==> config.mk <==
export PLATFORM = asap7
export DESIGN_NAME = ppu_sprite_scangen
export DESIGN_NICKNAME = d
export VERILOG_FILES = /design/src/rtl/ppu_sprite_scangen.sv
export SDC_FILE = /design/constraint.sdc
export NUM_CORES = 1
export LEC_CHECK = 0
export CAP_MARGIN = 20
export CORE_MARGIN = 1.2
export CORE_UTILIZATION = 40
export CORNER = TC
export DETAILED_ROUTE_END_ITERATION = 8
export DONT_BUFFER_PORTS = 1
export GPL_TIMING_DRIVEN = 0
export HOLD_SLACK_MARGIN = 6.0
export PLACE_DENSITY_LB_ADDON = 0.05
export SETUP_SLACK_MARGIN = 10.0
export SLEW_MARGIN = 20
export SYNTH_ARGS = -nofsm -noshare
export SYNTH_HDL_FRONTEND = slang
export SYNTH_SLANG_ARGS = --single-unit
==> constraint.sdc <==
# times in ps, capacitances in fF
create_clock -name clk_100mhz -period 430 [get_ports clk_100mhz]
set_clock_uncertainty 5 [all_clocks]
set_input_delay 64.5 -clock clk_100mhz [delete_from_list [all_inputs] [get_ports clk_100mhz]]
set_output_delay 64.5 -clock clk_100mhz [all_outputs]
set_load 5 [all_outputs]
==> src/rtl/ppu_sprite_scangen.sv <==
// Per-scanline sprite pixel generator: captures up to NUM_SLOTS sprite descriptors,
// fetches their pattern bytes and shifts out the winning sprite pixel each pixel clock.
module ppu_sprite_scangen #(
   parameter int         NUM_SLOTS = 8,
   parameter logic [7:0] EMPTY_X   = 8'd255
) (
   input  logic        clk_100mhz,
   input  logic        rst_n,
   input  logic        hsync,
   input  logic        pixel_en,
   input  logic        shift_enable,
   input  logic        load_sprite,
   input  logic [2:0]  sprite_yoffset,
   input  logic [7:0]  sprite_tile_num,
   input  logic [7:0]  sprite_attr,
   input  logic [7:0]  sprite_xpos,
   output logic        pat_rd,
   output logic [11:0] pat_addr,
   input  logic [7:0]  pat_dout,
   output logic [1:0]  spr_pix,
   output logic [1:0]  spr_pal,
   output logic        spr_pri,
   output logic        spr_zero,
   output logic        load_ovf
);

   typedef enum logic [1:0] {IDLE, RD_LO, RD_HI, CAP_HI} fetch_state_t;

   fetch_state_t state;
   logic         hsync_q;
   logic         load_q;
   logic [2:0]   slot_idx;
   logic         slots_full;

   logic [7:0]   tile_q;
   logic [2:0]   row_q;
   logic [1:0]   pal_q;
   logic         pri_q;
   logic         hflip_q;
   logic [7:0]   xpos_q;
   logic [7:0]   lo_cap;

   logic [7:0]   slot_lo   [NUM_SLOTS];
   logic [7:0]   slot_hi   [NUM_SLOTS];
   logic [7:0]   slot_xcnt [NUM_SLOTS];
   logic [3:0]   slot_left [NUM_SLOTS];
   logic [1:0]   slot_pal  [NUM_SLOTS];
   logic         slot_pri  [NUM_SLOTS];
   logic [NUM_SLOTS-1:0] slot_valid;

   logic         line_start;
   logic         load_edge;
   logic         load_accept;
   logic         advance;
   logic [2:0]   row_sel;
   logic         attr_unused;

   logic [1:0]   win_pix_p0;
   logic [1:0]   win_pal_p0;
   logic         win_pri_p0;
   logic         win_zero_p0;

   function automatic logic [7:0] bit_rev(input logic [7:0] b);
      logic [7:0] r;
      for (int i = 0; i < 8; i++) r[i] = b[7-i];
      return r;
   endfunction

   assign line_start  = hsync & ~hsync_q;
   assign load_edge   = load_sprite & ~load_q;
   // A line start frees all slots, so a coincident load always finds room in slot 0.
   assign load_accept = load_edge & (state == IDLE) & (line_start | ~slots_full);
   assign advance     = pixel_en & shift_enable;
   assign row_sel     = sprite_attr[7] ? (3'd7 - sprite_yoffset) : sprite_yoffset;
   assign attr_unused = ^sprite_attr[4:2];

   always_ff @(posedge clk_100mhz) begin
      if (!rst_n) begin
         state      <= IDLE;
         pat_rd     <= 1'b0;
         pat_addr   <= '0;
         slot_idx   <= '0;
         slots_full <= 1'b0;
         slot_valid <= '0;
         load_ovf   <= 1'b0;
         hsync_q    <= 1'b0;
         load_q     <= 1'b0;
      end else begin
         hsync_q <= hsync;
         load_q  <= load_sprite;
         case (state)
            IDLE: begin
               if (load_accept) begin
                  state    <= RD_LO;
                  pat_rd   <= 1'b1;
                  pat_addr <= {sprite_tile_num, 1'b0, row_sel};
               end
            end
            RD_LO: begin
               state    <= RD_HI;
               pat_addr <= {tile_q, 1'b1, row_q};
            end
            RD_HI: begin
               state  <= CAP_HI;
               pat_rd <= 1'b0;
            end
            CAP_HI: begin
               state                <= IDLE;
               slot_valid[slot_idx] <= (xpos_q != EMPTY_X);
               slot_idx             <= slot_idx + 3'd1;
               if (slot_idx == 3'(NUM_SLOTS - 1)) slots_full <= 1'b1;
            end
            default: state <= IDLE;
         endcase
         if (load_edge && !load_accept) load_ovf <= 1'b1;
         if (line_start) begin
            slot_idx   <= '0;
            slots_full <= 1'b0;
            slot_valid <= '0;
            load_ovf   <= 1'b0;
         end
      end
   end

   // Descriptor latch, byte capture and per-slot shifters (data path, no reset).
   always_ff @(posedge clk_100mhz) begin
      if (load_accept) begin
         tile_q  <= sprite_tile_num;
         row_q   <= row_sel;
         pal_q   <= sprite_attr[1:0];
         pri_q   <= sprite_attr[5];
         hflip_q <= sprite_attr[6];
         xpos_q  <= sprite_xpos;
      end
      if (state == RD_HI) lo_cap <= hflip_q ? bit_rev(pat_dout) : pat_dout;
      for (int s = 0; s < NUM_SLOTS; s++) begin
         if (advance) begin
            if (slot_xcnt[s] != 8'd0) begin
               slot_xcnt[s] <= slot_xcnt[s] - 8'd1;
            end else if (slot_left[s] != 4'd0) begin
               slot_lo[s]   <= {slot_lo[s][6:0], 1'b0};
               slot_hi[s]   <= {slot_hi[s][6:0], 1'b0};
               slot_left[s] <= slot_left[s] - 4'd1;
            end
         end
         if (state == CAP_HI && slot_idx == 3'(s)) begin
            slot_lo[s]   <= lo_cap;
            slot_hi[s]   <= hflip_q ? bit_rev(pat_dout) : pat_dout;
            slot_xcnt[s] <= xpos_q;
            slot_left[s] <= 4'd8;
            slot_pal[s]  <= pal_q;
            slot_pri[s]  <= pri_q;
         end
      end
   end

   always_comb begin
      win_pix_p0  = '0;
      win_pal_p0  = '0;
      win_pri_p0  = 1'b0;
      win_zero_p0 = 1'b0;
      for (int s = NUM_SLOTS - 1; s >= 0; s--) begin
         if (slot_valid[s] && slot_xcnt[s] == 8'd0 && slot_left[s] != 4'd0 &&
             {slot_hi[s][7], slot_lo[s][7]} != 2'b00) begin
            win_pix_p0  = {slot_hi[s][7], slot_lo[s][7]};
            win_pal_p0  = slot_pal[s];
            win_pri_p0  = slot_pri[s];
            win_zero_p0 = (s == 0);
         end
      end
   end

   // Output stage: winner registered on each advance, blanked outside the active region.
   always_ff @(posedge clk_100mhz) begin
      if (!rst_n || !shift_enable) begin
         spr_pix  <= '0;
         spr_pal  <= '0;
         spr_pri  <= 1'b0;
         spr_zero <= 1'b0;
      end else if (pixel_en) begin
         spr_pix  <= win_pix_p0;
         spr_pal  <= win_pal_p0;
         spr_pri  <= win_pri_p0;
         spr_zero <= win_zero_p0;
      end
   end

endmodule

-- Word-level counts from Yosys, hierarchy flattened
Memory sizes are Yosys's and may differ from the RTL's.
Cells that the tools add are included.
W data, S select, Z words.
- flip-flop bits (word level): 67
- bits in latches: 0
- memory bits (writable): 248
- memory bits (read-only): 0
- input bits: 41
- output and inout bits: 20
- memories kept: 6
- memory list (name ; depth ; bits a word ; rd ports ; clocked after memory_dff ; write ports ; RTL line ; text):
    slot_hi ; 8 ; 8 ; 8 ; 0 ; 8 ; 44 ; logic [7:0] slot_hi [NUM_SLOTS];
    slot_lo ; 8 ; 8 ; 8 ; 0 ; 8 ; 43 ; logic [7:0] slot_lo [NUM_SLOTS];
    slot_xcnt ; 8 ; 8 ; 8 ; 0 ; 8 ; 45 ; logic [7:0] slot_xcnt [NUM_SLOTS];
    slot_left ; 8 ; 4 ; 8 ; 0 ; 8 ; 46 ; logic [3:0] slot_left [NUM_SLOTS];
    slot_pal ; 8 ; 2 ; 8 ; 0 ; 1 ; 47 ; logic [1:0] slot_pal [NUM_SLOTS];
    slot_pri ; 8 ; 1 ; 8 ; 0 ; 1 ; 48 ; logic slot_pri [NUM_SLOTS];
- add/sub/neg operators: 18
- multiply operators: 0
- divide/modulo/power cells: 0
- order comparisons: 2
- equal/unequal tests: 12
- shift operators: 0
- mux-type cells: 182
- bitwise gates (word level): 42
- reduce and logical (&&, ||, !) cells: 92
- operators by type and width (operator ; number):
    $mux W8 ; 25
    $mux W1 ; 104
    $logic_not A8 Y1 ; 8
    $reduce_bool A8 Y1 ; 8
    $sub A8 B1 Y8 const B ; 8
    $mux W2 ; 24
    $mux W3 ; 15
    $logic_and A1 B1 Y1 ; 34
    $or A1 B1 Y1 ; 33
    $mux W4 ; 8
    $reduce_bool A4 Y1 ; 8
    $sub A4 B1 Y4 const B ; 8
    $pmux W12 S2 ; 1
    $reduce_bool A2 Y1 ; 10
    $reduce_or A2 Y1 ; 8
    $eq A3 B3 Y1 const B ; 4
    $mux W12 ; 1
    $bwmux W8 ; 1
    $ne A8 B8 Y1 const B ; 1
    $pmux W2 S4 ; 1
    $reduce_or A1 Y1 ; 7
    $eq A3 B2 Y1 const B ; 2
    $reduce_and A2 Y1 ; 3
    $and A1 B1 Y1 ; 5
    15 further kinds ; 21

-- Depth between registers and ports, before layout
Gate-level depths: netlist of the first run.
- depth after elaboration: 12
- depth in mapped cells: 8

-- Worst setup path after synthesis of the first run
Ideal clock, no wire load.
- path kind: reg2reg
- start point: memory slot_xcnt[0][2]
- end point: register spr_pal[1]
- library setup time: 19.9 ps
- data arrival time: 277.8 ps
- data required time: 405.1 ps
- setup slack: 127.3 ps
- stages on the path, launching flop included: 8
- path buffers: 0
- cell sequence: DFFHQNx1 > NAND3x1 > OR5x1 > AO21x1 > OR3x1 > OAI21x1 > OA21x2 > OA31x2
- RTL lines (what ; RTL line ; text):
    from (decl) ; 45 ;
    to (signal assigned) ; 182 ; spr_pal <= win_pal_p0;
    to (decl) ; 21 ; output logic [1:0] spr_pal,

==> results.tsv, run 1 <==
stage	metric	value	unit
run_status	outcome	completed	
timing	post-route clock period utilization	86.3	%
setup_path	R2R Setup Slk	59	ps
layout	register area	91.9	um^2
pwr	Power Density	13300	nW/um^2
pwr	sequential power share	49.6	%
timing	Slew Viols, Final	0	
global_routing	number of global-route vias before repair	13300	
routing	vias per inst	7.84	
setup_path	CP peak stage delay	68	ps
timing	measured slew at the worst slew-check pin	140	ps
cts	Resize count post-CTS	0	
yosys	post-synthesis area per instance	0.132	um^2
setup_path	Worst Setup End Kind	register	
yosys	ys async rst share	0	%
pwr	Leak	226	nW
yosys	Synth Instances	1653	
timing	Hold Vio Cnt, Final	0	
routing	Routed WL per cell	2.73	um
routing	DRT M2 WL	2300	um
routing	M3 routed WL	2580	um
floorplanning	Initial Util	40.8	%
routing	M4 WL	280	um
timing	Final min period	371	ps
floorplanning	die width	25.8	um
hold_path	Hold/Removal Path Class	primary input to register	
cts	CTS buffer count	20	
timing	Peak Freq	2700	MHz
yosys	synthesized area	218	um^2
run	MaxCap Viol Count	0	
hold_path	min-delay src	hsync	
setup_path	crit path buf inv count	1	
pwr	clock share of power	21.9	%
pwr	P_sw	0.922	mW
setup_path	Slowest cell on crit path	DFFHQNx1	
routing	detailed-route via count	15200	
yosys	flops & latches, synth	315	
hold_path	hold path depth	2	
setup_path	Reg-to-Reg Start	slot_xcnt[1][9]$_DFFE_PP_	
setup_path	CP arrival	449	ps
setup_path	kind of cell adding the most delay to the critical path	simple AND/OR/NAND/NOR gates	
setup_path	sequence of cells on the critical path	AND4x1, NAND2x1, NOR2x1, OR3x1, AND5x1, OR4x1, AO32x1, BUFx2	
layout	share of cells above drive strength 1	33.1	%
global_routing	first-pass GRT wire length	7720	um
routing	DRT Wirelength	5290	um
yosys	post-synthesis cell type count	38	
routing	Iteration-0 DRC Markers	279	
layout	# diodes	0	
cts	Clock Path Buffers	3	
timing	final setup fails	0	
pwr	Sw Ratio	29.2	%
yosys	syn_nets	1694	
cts	CTS root buf	BUFx8	
cts	H-tree depth	1	
routing	DRT Pass-1 Iters	4	
timing	total negative slack	0	ps
pwr	Max VDD drop	3.65	mV
layout	fill cell total of the finished layout	2695	
layout	Syn-to-layout area delta	8.47	%
pwr	logic gate share of total power	28.4	%
cts	Worst-Skew Late Latency	92	ps
yosys	synth top area cells	DFFHQNx1 (42%), AO21x1 (9.1%), OA211x2 (7.5%)	
floorplanning	die footprint	663	um^2
yosys	top cell type's share of synthesized area	42.1	%
setup_path	WP data required	508	ps
yosys	commonest cells in the netlist	DFFHQNx1 (315), AO21x1 (228), NAND2x1 (155)	
routing	drt drc	0	
floorplanning	number of cell rows	85	
layout	final core occ	44.3	%
layout	final net count	1791	
yosys	YS warnings	1	
setup_path	crit start category	register	
pwr	Pint	2.23	mW
cts	clk slew on worst S/H paths	17	ps
place	Port Buffers	0	
cts	Sink Count	315	
layout	multi-input logic area	112	um^2
floorplanning	Core Box Area	534	um^2
floorplanning	# IOs	61	
timing	Slew headroom	56.2	%
setup_path	R2R depth	8	
global_routing	GRT Resource Usage Total	9.27	%
yosys	most frequent cell after synthesis	DFFHQNx1	
global_routing	grt ovf	0	
setup_path	CP Class	register to register	
yosys	most area-hungry cell type in the Yosys netlist	DFFHQNx1	
yosys	ys flop type	DFFHQNx1	
global_routing	largest net degree at the start of global routing	22	
yosys	post-synthesis sequential area ratio	42.1	%
routing	post-route ant nets	0	
setup_path	crit-path max FO	7	
setup_path	Worst R2R End	spr_pix[1]$_SDFFE_PP0P_	
timing	RSZ-0062 raised after global routing	no	
place	routability cong.	0.572	
cts	CTS tree	done	
hold_path	Worst Hold End	slot_valid[3]$_SDFFE_PP0P_	
floorplanning	die height	25.8	um
place	post-DP HPWL	3730	um
## power groups by stage
stage	Sequential [mW]	Clock, mW	Combinational [mW]
global route	1.58	0.726	0.940
detailed placement	1.60	0	0.874
floorplan	1.57	0	0.776
finish	1.57	0.691	0.897
global placement	1.60	0	0.870
CTS	1.57	0.700	0.898
## metrics by stage
step | hold WS, ps | setup WS [ps] | cells | total power [mW] | cell area (um^2)
6_report | 15.0 | 59.1 | 1934 | 3.15 | 237
5_1_grt | 10.0 | 48.1 | 1934 | 3.25 | 237
4_1_cts | 6.94 | 61.3 | 1929 | 3.17 | 236
3_5_place_dp | 47.1 | 70.2 | 1823 | 2.47 | 223
3_3_place_gp | 46.7 | 70.7 | 1823 | 2.47 | 223
2_1_floorplan | 44.9 | 127 | 1653 | 2.35 | 218
## flip-flops by register name (all words and copies together), names as in the netlist, 3 cells and up
signal,cells
slot_hi,64
slot_lo,64
slot_xcnt,64
slot_left,32
slot_pal,16
pat_addr,12
lo_cap,8
slot_pri,8
slot_valid,8
tile_q,8
xpos_q,8
row_q,3
slot_idx,3
## kinds of logic after synthesis
| family | count (synthesis) | share of synthesized area [%] |
|---|---|---|
| buffers and inverters | 245 | 6.51 |
| AND/OR/NAND/NOR | 534 | 22.9 |
| XOR/XNOR | 77 | 5.66 |
| AO/OA/AOI/OAI | 482 | 22.9 |
| flip-flops | 315 | 42.1 |
## worst max path at each step
stage	from	end	cells after the start
after global placement	pixel_en	slot_left[1][4]$_SDFFCE_PP0P_	6
final	slot_xcnt[1][9]$_DFFE_PP_	spr_pix[1]$_SDFFE_PP0P_	8
after CTS	slot_xcnt[1][9]$_DFFE_PP_	spr_pix[1]$_SDFFE_PP0P_	8
after floorplan	slot_xcnt[0][2]$_DFFE_PP_	spr_pal[1]$_SDFFE_PP0P_	7
after global routing	slot_xcnt[1][9]$_DFFE_PP_	spr_pix[1]$_SDFFE_PP0P_	8
after detailed placement	pixel_en	slot_left[1][4]$_SDFFCE_PP0P_	6
## routing by layer
layer,GRT usage (%),share of wire (%)
M7,0,0
M6,0,0.019
M5,1.47,2.2
M4,1.18,5.3
M3,19.2,49
M2,22.9,44
## cell type report
| class | count | area share, % |
|---|---|---|
| multi-input cells | 1093 | 47.4 |
| flip-flops and latches | 315 | 38.8 |
| plain buffers | 101 | 3.34 |
| clock buffers | 31 | 3.21 |
| inverters | 144 | 2.66 |
| repair buffers | 75 | 2.34 |
| well taps | 170 | 2.09 |
| clock inverters | 5 | 0.166 |
## cells in the final DEF, fill, tap and decap left out, types with 6 or more instances in the layout
master,instances
AND2x2,88
NOR3x1,6
DFFHQNx1,315
OAI21x1,35
OR3x1,41
OA211x2,140
OR2x2,22
BUFx16f,18
AOI21x1,30
AND5x1,7
OA21x2,33
AO21x1,228
AND3x1,66
BUFx2,163
XOR2x2,8
NOR2x1,87
NAND2x1,155
AND4x1,35
BUFx6f,6
NAND3x1,6
INVx1,144
XNOR2x2,69
BUFx3,9
## timing repair
| action | in CTS | in global routing |
|---|---|---|
| hold buffers | 70 | 4 |
| setup buffers | 0 | 0 |
| hold endpoints to repair | 43 | 3 |
(Power assumes the default switching activity.)
==> inputs of run 2 (changes only) <==
--- a/config.mk
+++ b/config.mk
@@ -13,7 +13,6 @@
 export DONT_BUFFER_PORTS = 1
 export GPL_TIMING_DRIVEN = 0
 export HOLD_SLACK_MARGIN = 6.0
-export PLACE_DENSITY_LB_ADDON = 0.05
 export SETUP_SLACK_MARGIN = 10.0
 export SLEW_MARGIN = 20
 export SYNTH_ARGS = -nofsm -noshare
==> run 2 against run 1 <==
  * Core utilization down 0.21 points
  * Clock-buffer cell count down 2
  * Sequential power about the same
  * First-iteration DRC count up 18%
  * Combinational power down 0.4%
  * Worst hold slack worse by 1.7 ps
  * Die area unchanged
  * Cell count down 0.36%
  * Total power down 1.6%
==> results.tsv, run 2 (same netlist as run 1, synthesis figures left out) <==
stage	metric	value	unit	change
run_status	outcome	completed		unchanged
routing	DRT Pass-1 Iters	4		unchanged
pwr	P_sw	0.912	mW	was 0.922 mW
setup_path	CP arrival	442	ps	was 449 ps
cts	Clock Path Buffers	3		unchanged
cts	clk slew on worst S/H paths	17	ps	about the same
timing	Peak Freq	2730	MHz	was 2700 MHz
cts	CTS Hold Bufs	69		was 70
timing	Final min period	367	ps	was 371 ps
layout	fin cells	1927		was 1934
routing	post-route ant nets	0		unchanged
routing	DRT Wirelength	5030	um	was 5290 um
place	post-DP HPWL	3500	um	was 3730 um
timing	Hold Vio Cnt, Final	0		unchanged
place	placed insts	1823		unchanged
pwr	logic gate share of total power	28.8	%	was 28.4%
cts	Worst-Skew Late Latency	93	ps	was 92 ps
layout	# diodes	0		unchanged
layout	most frequent cells in the layout	DFFHQNx1 (315), AO21x1 (228), BUFx2 (160), NAND2x1 (155), INVx1 (144)		was DFFHQNx1 (315), AO21x1 (228), BUFx2 (163), NAND2x1 (155), INVx1 (144)
layout	final net count	1785		was 1791
setup_path	crit path buf inv count	1		unchanged
cts	Resize count post-CTS	0		unchanged
setup_path	WP data required	506	ps	was 508 ps
layout	Syn-to-layout area delta	7.96	%	was 8.47%
global_routing	first-pass GRT wire length	7510	um	was 7720 um
timing	measured slew at the worst slew-check pin	163	ps	was 140 ps
timing	total negative slack	0	ps	unchanged
routing	Routed WL per cell	2.61	um	was 2.73 um
global_routing	number of global-route vias before repair	13500		was 13300
place	Port Buffers	0		unchanged
layout	most common cell after layout, fill and taps aside	DFFHQNx1		unchanged
pwr	Max VDD drop	3.78	mV	was 3.65 mV
setup_path	CP Class	register to register		unchanged
setup_path	kind of cell adding the most delay to the critical path	simple AND/OR/NAND/NOR gates		unchanged
floorplanning	die footprint	663	um^2	unchanged
timing	Hold Slack	13.3	ps	was 15.0 ps
pwr	Power Density	13200	nW/um^2	was 13300 nW/um^2
pwr	Pint	2.19	mW	was 2.23 mW
pwr	clock share of power	20.8	%	was 21.9%
floorplanning	number of cell rows	85		unchanged
place	routability cong.	0.583		was 0.572
routing	vias per inst	7.94		was 7.84
routing	Iteration-0 DRC Markers	328		was 279
global_routing	grt ovf	0		unchanged
floorplanning	die height	25.8	um	unchanged
floorplanning	# IOs	61		unchanged
pwr	Leak	225	nW	was 226 nW
cts	CTS buffer count	19		was 20
cts	setup repair bufs after CTS	0		unchanged
cts	CTS root buf	BUFx8		unchanged
global_routing	largest net degree at the start of global routing	23		was 22
timing	RSZ-0062 raised after global routing	no		unchanged
timing	post-route clock period utilization	85.2	%	was 86.3%
timing	final setup fails	0		unchanged
layout	share of cells above drive strength 1	32.8	%	was 33.1%
setup_path	CP peak stage delay	68	ps	about the same
routing	drt drc	0		unchanged
cts	CTS tree	done		unchanged
floorplanning	Core Box Area	534	um^2	unchanged
layout	fill cell total of the finished layout	2572		was 2695
cts	H-tree depth	1		unchanged
setup_path	sequence of cells on the critical path	AND4x1, NAND2x1, NOR2x1, OR3x1, AND5x1, OR4x1, AO32x1, BUFx2		unchanged
setup_path	crit start category	register		unchanged
hold_path	Hold/Removal Path Class	primary input to register		unchanged
pwr	Sw Ratio	29.4	%	was 29.2%
setup_path	Slowest cell on crit path	DFFHQNx1		unchanged
routing	detailed-route via count	15300		was 15200
layout	register area	91.9	um^2	unchanged
layout	multi-input logic area	112	um^2	unchanged
setup_path	crit-path max FO	7		unchanged
global_routing	GRT Resource Usage Total	8.82	%	was 9.27%
setup_path	Worst Setup End Kind	register		unchanged
timing	Slew headroom	49.1	%	was 56.2%
floorplanning	die width	25.8	um	unchanged
timing	Slew Viols, Final	0		unchanged
floorplanning	Initial Util	40.8	%	unchanged
layout	biggest regs	slot_hi: 64 flops, slot_lo: 64 flops, slot_xcnt: 64 flops		unchanged
cts	Sink Count	315		unchanged
pwr	sequential power share	50.4	%	was 49.6%
run	MaxCap Viol Count	0		unchanged
## run 2: cell types whose count changed in the layout (fill, tap and decap cells not counted), sizes merged
| cell | before | now |
|---|---|---|
| BUF | 207 | 200 |
## run 2: stage by stage
step	area, um^2	worst slack [ps]	util, %	total power, mW
floorplan	218	127	-	2.35
global placement	223	84.2	41.8	2.46
detailed placement	223	84.4	41.8	2.46
CTS	235	69.2	44.1	3.11
global route	236	49.6	44.1	3.19
finish	236	63.5	44.1	3.10
## run 2: worst reg2reg max path, stage by stage (launching register included)
cell      delay [ps]
DFFHQNx1          68
AND4x1            31
NAND2x1           38
NOR2x1            48
OR3x1             43
AND5x1            28
OR4x1             42
AO32x1            35
BUFx2             20
## run 2: power by group through the flow
stage               logic [mW]  clock network [mW]  registers (mW)
CTS                      0.892               0.651            1.57
global placement         0.861                   0            1.59
floorplan                0.776                   0            1.57
global route             0.934               0.676            1.58
finish                   0.893               0.646            1.57
detailed placement       0.868                   0            1.60
## run 2: per-layer routing
| layer | share of wire, % | track usage [%] | vias to the layer above | routed length, um |
|---|---|---|---|---|
| M4 | 7.9 | 1.71 | 84 | 395 |
| M2 | 43 | 22.2 | 8665 | 2140 |
| M5 | 1.9 | 1.26 | 0 | 93 |
| M1 | - | - | 5807 | - |
| M6 | 0 | 0 | 0 | 0 |
| M7 | 0 | 0 | - | 0 |
| M3 | 48 | 17.6 | 745 | 2390 |
## run 2: final timing paths
kind,cells after the start,start,end,slack (ps)
max,8,slot_xcnt[1][9]$_DFFE_PP_,spr_pix[1]$_SDFFE_PP0P_,63
min,2,hsync,slot_valid[3]$_SDFFE_PP0P_,13
max reg2reg,8,slot_xcnt[1][9]$_DFFE_PP_,spr_pix[1]$_SDFFE_PP0P_,63
min reg2reg,1,slot_left[1][7]$_SDFFCE_PP1P_,slot_left[1][7]$_SDFFCE_PP1P_,47
## run 2: final cells by class
class / count / area share, %
Clock buffer: 29 / 2.90
Clock inverter: 5 / 0.204
Sequential cell: 315 / 39.0
Inverter: 144 / 2.67
Multi-Input combinational cell: 1093 / 47.6
Tap cell: 170 / 2.10
Buffer: 101 / 3.35
Timing Repair Buffer: 70 / 2.17
==> inputs of run 3 (changes only) <==
==> constraint.sdc (replaced) <==
# times in ps, capacitances in fF
create_clock -name clk_100mhz -period 400 [get_ports clk_100mhz]
set_clock_uncertainty 5 [all_clocks]
set_input_delay 60 -clock clk_100mhz [delete_from_list [all_inputs] [get_ports clk_100mhz]]
set_output_delay 60 -clock clk_100mhz [all_outputs]
set_load 5 [all_outputs]
==> run 3 against run 2 <==
  * Cell area about the same
  * Worst hold slack worse by 5.4 ps
  * Clock power up 7.4%
==> results.tsv, run 3 (same netlist as run 1, synthesis figures left out) <==
stage	metric	value	unit	change
timing	Hold Vio Cnt, Final	0		unchanged
global_routing	grt ovf	0		unchanged
timing	total negative slack	0	ps	unchanged
setup_path	Worst R2R End	spr_pix[1]$_SDFFE_PP0P_		unchanged
timing	Final min period	369	ps	was 367 ps
hold_path	Hold/Removal Path Class	primary input to register		unchanged
setup_path	CP Class	register to register		unchanged
floorplanning	Core Box Area	534	um^2	unchanged
setup_path	R2R Setup Slk	31	ps	was 63 ps
floorplanning	number of cell rows	85		unchanged
place	post-DP HPWL	3500	um	unchanged
routing	Iteration-0 DRC Markers	334		was 328
global_routing	M3 Usage GRT	17.6	%	about the same
routing	vias per inst	7.91		was 7.94
timing	Slew Viols, Final	0		unchanged
timing	measured slew at the worst slew-check pin	163	ps	about the same
layout	biggest regs	slot_hi: 64 flops, slot_lo: 64 flops, slot_xcnt: 64 flops		unchanged
routing	DRT Wirelength	5020	um	was 5030 um
cts	setup repair bufs after CTS	0		unchanged
routing	Routed WL per cell	2.60	um	was 2.61 um
global_routing	M4 usage	1.71	%	unchanged
setup_path	CP Depth	8		unchanged
layout	Syn-to-layout area delta	8.03	%	was 7.96%
setup_path	R2R depth	8		unchanged
hold_path	hold path depth	2		unchanged
timing	post-route clock period utilization	92.3	%	was 85.2%
setup_path	sequence of cells on the critical path	AND4x1, NAND2x1, NOR2x1, OR3x1, AND5x1, OR4x1, AO32x1, BUFx2		unchanged
pwr	Max VDD drop	4.06	mV	was 3.78 mV
pwr	Power Density	14200	nW/um^2	was 13200 nW/um^2
setup_path	WP data required	476	ps	was 506 ps
place	Place WS	58.9	ps	was 84.4 ps
floorplanning	# IOs	61		unchanged
routing	detailed-route via count	15300		about the same
global_routing	GR Util M2	22.2	%	about the same
setup_path	Reg-to-Reg Start	slot_xcnt[1][9]$_DFFE_PP_		unchanged
setup_path	crit path buf inv count	1		unchanged
setup_path	CP peak stage delay	68	ps	about the same
setup_path	CP arrival	445	ps	was 442 ps
run_status	outcome	completed		unchanged
run	MaxCap Viol Count	0		unchanged
cts	H-tree depth	1		unchanged
cts	CTS tree	done		unchanged
cts	CTS root buf	BUFx8		unchanged
global_routing	largest net degree at the start of global routing	23		unchanged
setup_path	kind of cell adding the most delay to the critical path	simple AND/OR/NAND/NOR gates		unchanged
routing	drt drc	0		unchanged
layout	share of cells above drive strength 1	32.9	%	was 32.8%
floorplanning	die footprint	663	um^2	unchanged
floorplanning	die width	25.8	um	unchanged
cts	Resize count post-CTS	0		unchanged
cts	Sink Count	315		unchanged
setup_path	CP endpoint	spr_pix[1]$_SDFFE_PP0P_		unchanged
floorplanning	die height	25.8	um	unchanged
pwr	power consumption	3.34	mW	was 3.10 mW
global_routing	GR peak layer	M2		unchanged
cts	CTS buffer count	19		unchanged
global_routing	first-pass GRT wire length	7510	um	about the same
routing	post-route ant nets	0		unchanged
timing	Slew headroom	48.9	%	was 49.1%
global_routing	number of global-route vias before repair	13500		about the same
layout	most common cell after layout, fill and taps aside	DFFHQNx1		unchanged
layout	most frequent cells in the layout	DFFHQNx1 (315), AO21x1 (228), BUFx2 (162), NAND2x1 (155), INVx1 (144)		was DFFHQNx1 (315), AO21x1 (228), BUFx2 (160), NAND2x1 (155), INVx1 (144)
timing	final setup fails	0		unchanged
routing	DRT Pass-1 Iters	4		unchanged
timing	Peak Freq	2710	MHz	was 2730 MHz
layout	# diodes	0		unchanged
place	routability cong.	0.583		unchanged
setup_path	Slowest cell on crit path	DFFHQNx1		unchanged
setup_path	crit start category	register		unchanged
setup_path	crit-path max FO	7		unchanged
cts	clk slew on worst S/H paths	17	ps	about the same
cts	Worst-Skew Late Latency	92	ps	was 93 ps
layout	fill cell total of the finished layout	2572		unchanged
timing	final worst-path setup slack	30.8	ps	was 63.5 ps
place	Port Buffers	0		unchanged
timing	RSZ-0062 raised after global routing	no		unchanged
pwr	Leak	225	nW	about the same
floorplanning	Initial Util	40.8	%	unchanged
setup_path	start point of the critical path	slot_xcnt[1][9]$_DFFE_PP_		unchanged
global_routing	GRT Resource Usage Total	8.83	%	was 8.82%
setup_path	Worst Setup End Kind	register		unchanged
cts	Clock Path Buffers	3		unchanged
layout	final net count	1787		was 1785
run 3: layer usage:
metal	routed length (um)	up-vias
M7	0	-
M6	0	0
M5	91	0
M4	391	77
M3	2390	750
M2	2150	8630
M1	-	5811
run 3: cell type report:
class | count | area [um^2] | share of cell area (%)
inverters | 144 | 6.30 | 2.67
flip-flops and latches | 315 | 91.9 | 39.0
clock inverters | 5 | 0.481 | 0.204
plain buffers | 101 | 7.90 | 3.35
multi-input cells | 1093 | 112 | 47.6
well taps | 170 | 4.96 | 2.10
clock buffers | 29 | 6.82 | 2.89
repair buffers | 72 | 5.25 | 2.23
run 3: worst min path at each step:
stage               slack (ps)                     startpoint                            end
floorplan                   45   slot_left[1][3]$_SDFFE_PP1P_   slot_left[1][3]$_SDFFE_PP1P_
global placement            46   slot_left[1][3]$_SDFFE_PP1P_   slot_left[1][3]$_SDFFE_PP1P_
detailed placement          47  slot_left[1][7]$_SDFFCE_PP1P_  slot_left[1][7]$_SDFFCE_PP1P_
CTS                          8                          hsync     slot_valid[3]$_SDFFE_PP0P_
global route                 7                          hsync     slot_valid[3]$_SDFFE_PP0P_
finish                       8                          hsync     slot_valid[3]$_SDFFE_PP0P_
run 3: power breakdown:
group          switching (mW)  internal (mW)  total [mW]
registers               0.237           1.45        1.68
logic                   0.405          0.555       0.960
clock network           0.338          0.356       0.694
total                   0.980           2.36        3.34
run 3: worst reg2reg max path: stages, from the launching register on:
cell and delay, ps:
DFFHQNx1 68, AND4x1 31, NAND2x1 38, NOR2x1 49
OR3x1 44, AND5x1 28, OR4x1 42, AO32x1 35
BUFx2 20
run 3: timing repair:
action                                 CTS  global route
endpoints found under the hold margin   45             1
setup endpoints to repair                0             0
hold buffers                            71             1
run 3: stage by stage:
step / hold slack [ps] / area (um^2) / util [%] / instances
finish: 7.94 / 236 / 44.1 / 1929
global route: 7.12 / 236 / 44.1 / 1929
CTS: 7.85 / 236 / 44.1 / 1928
detailed placement: 47.4 / 223 / 41.8 / 1823
global placement: 45.9 / 223 / 41.8 / 1823
floorplan: 44.9 / 218 / - / 1653
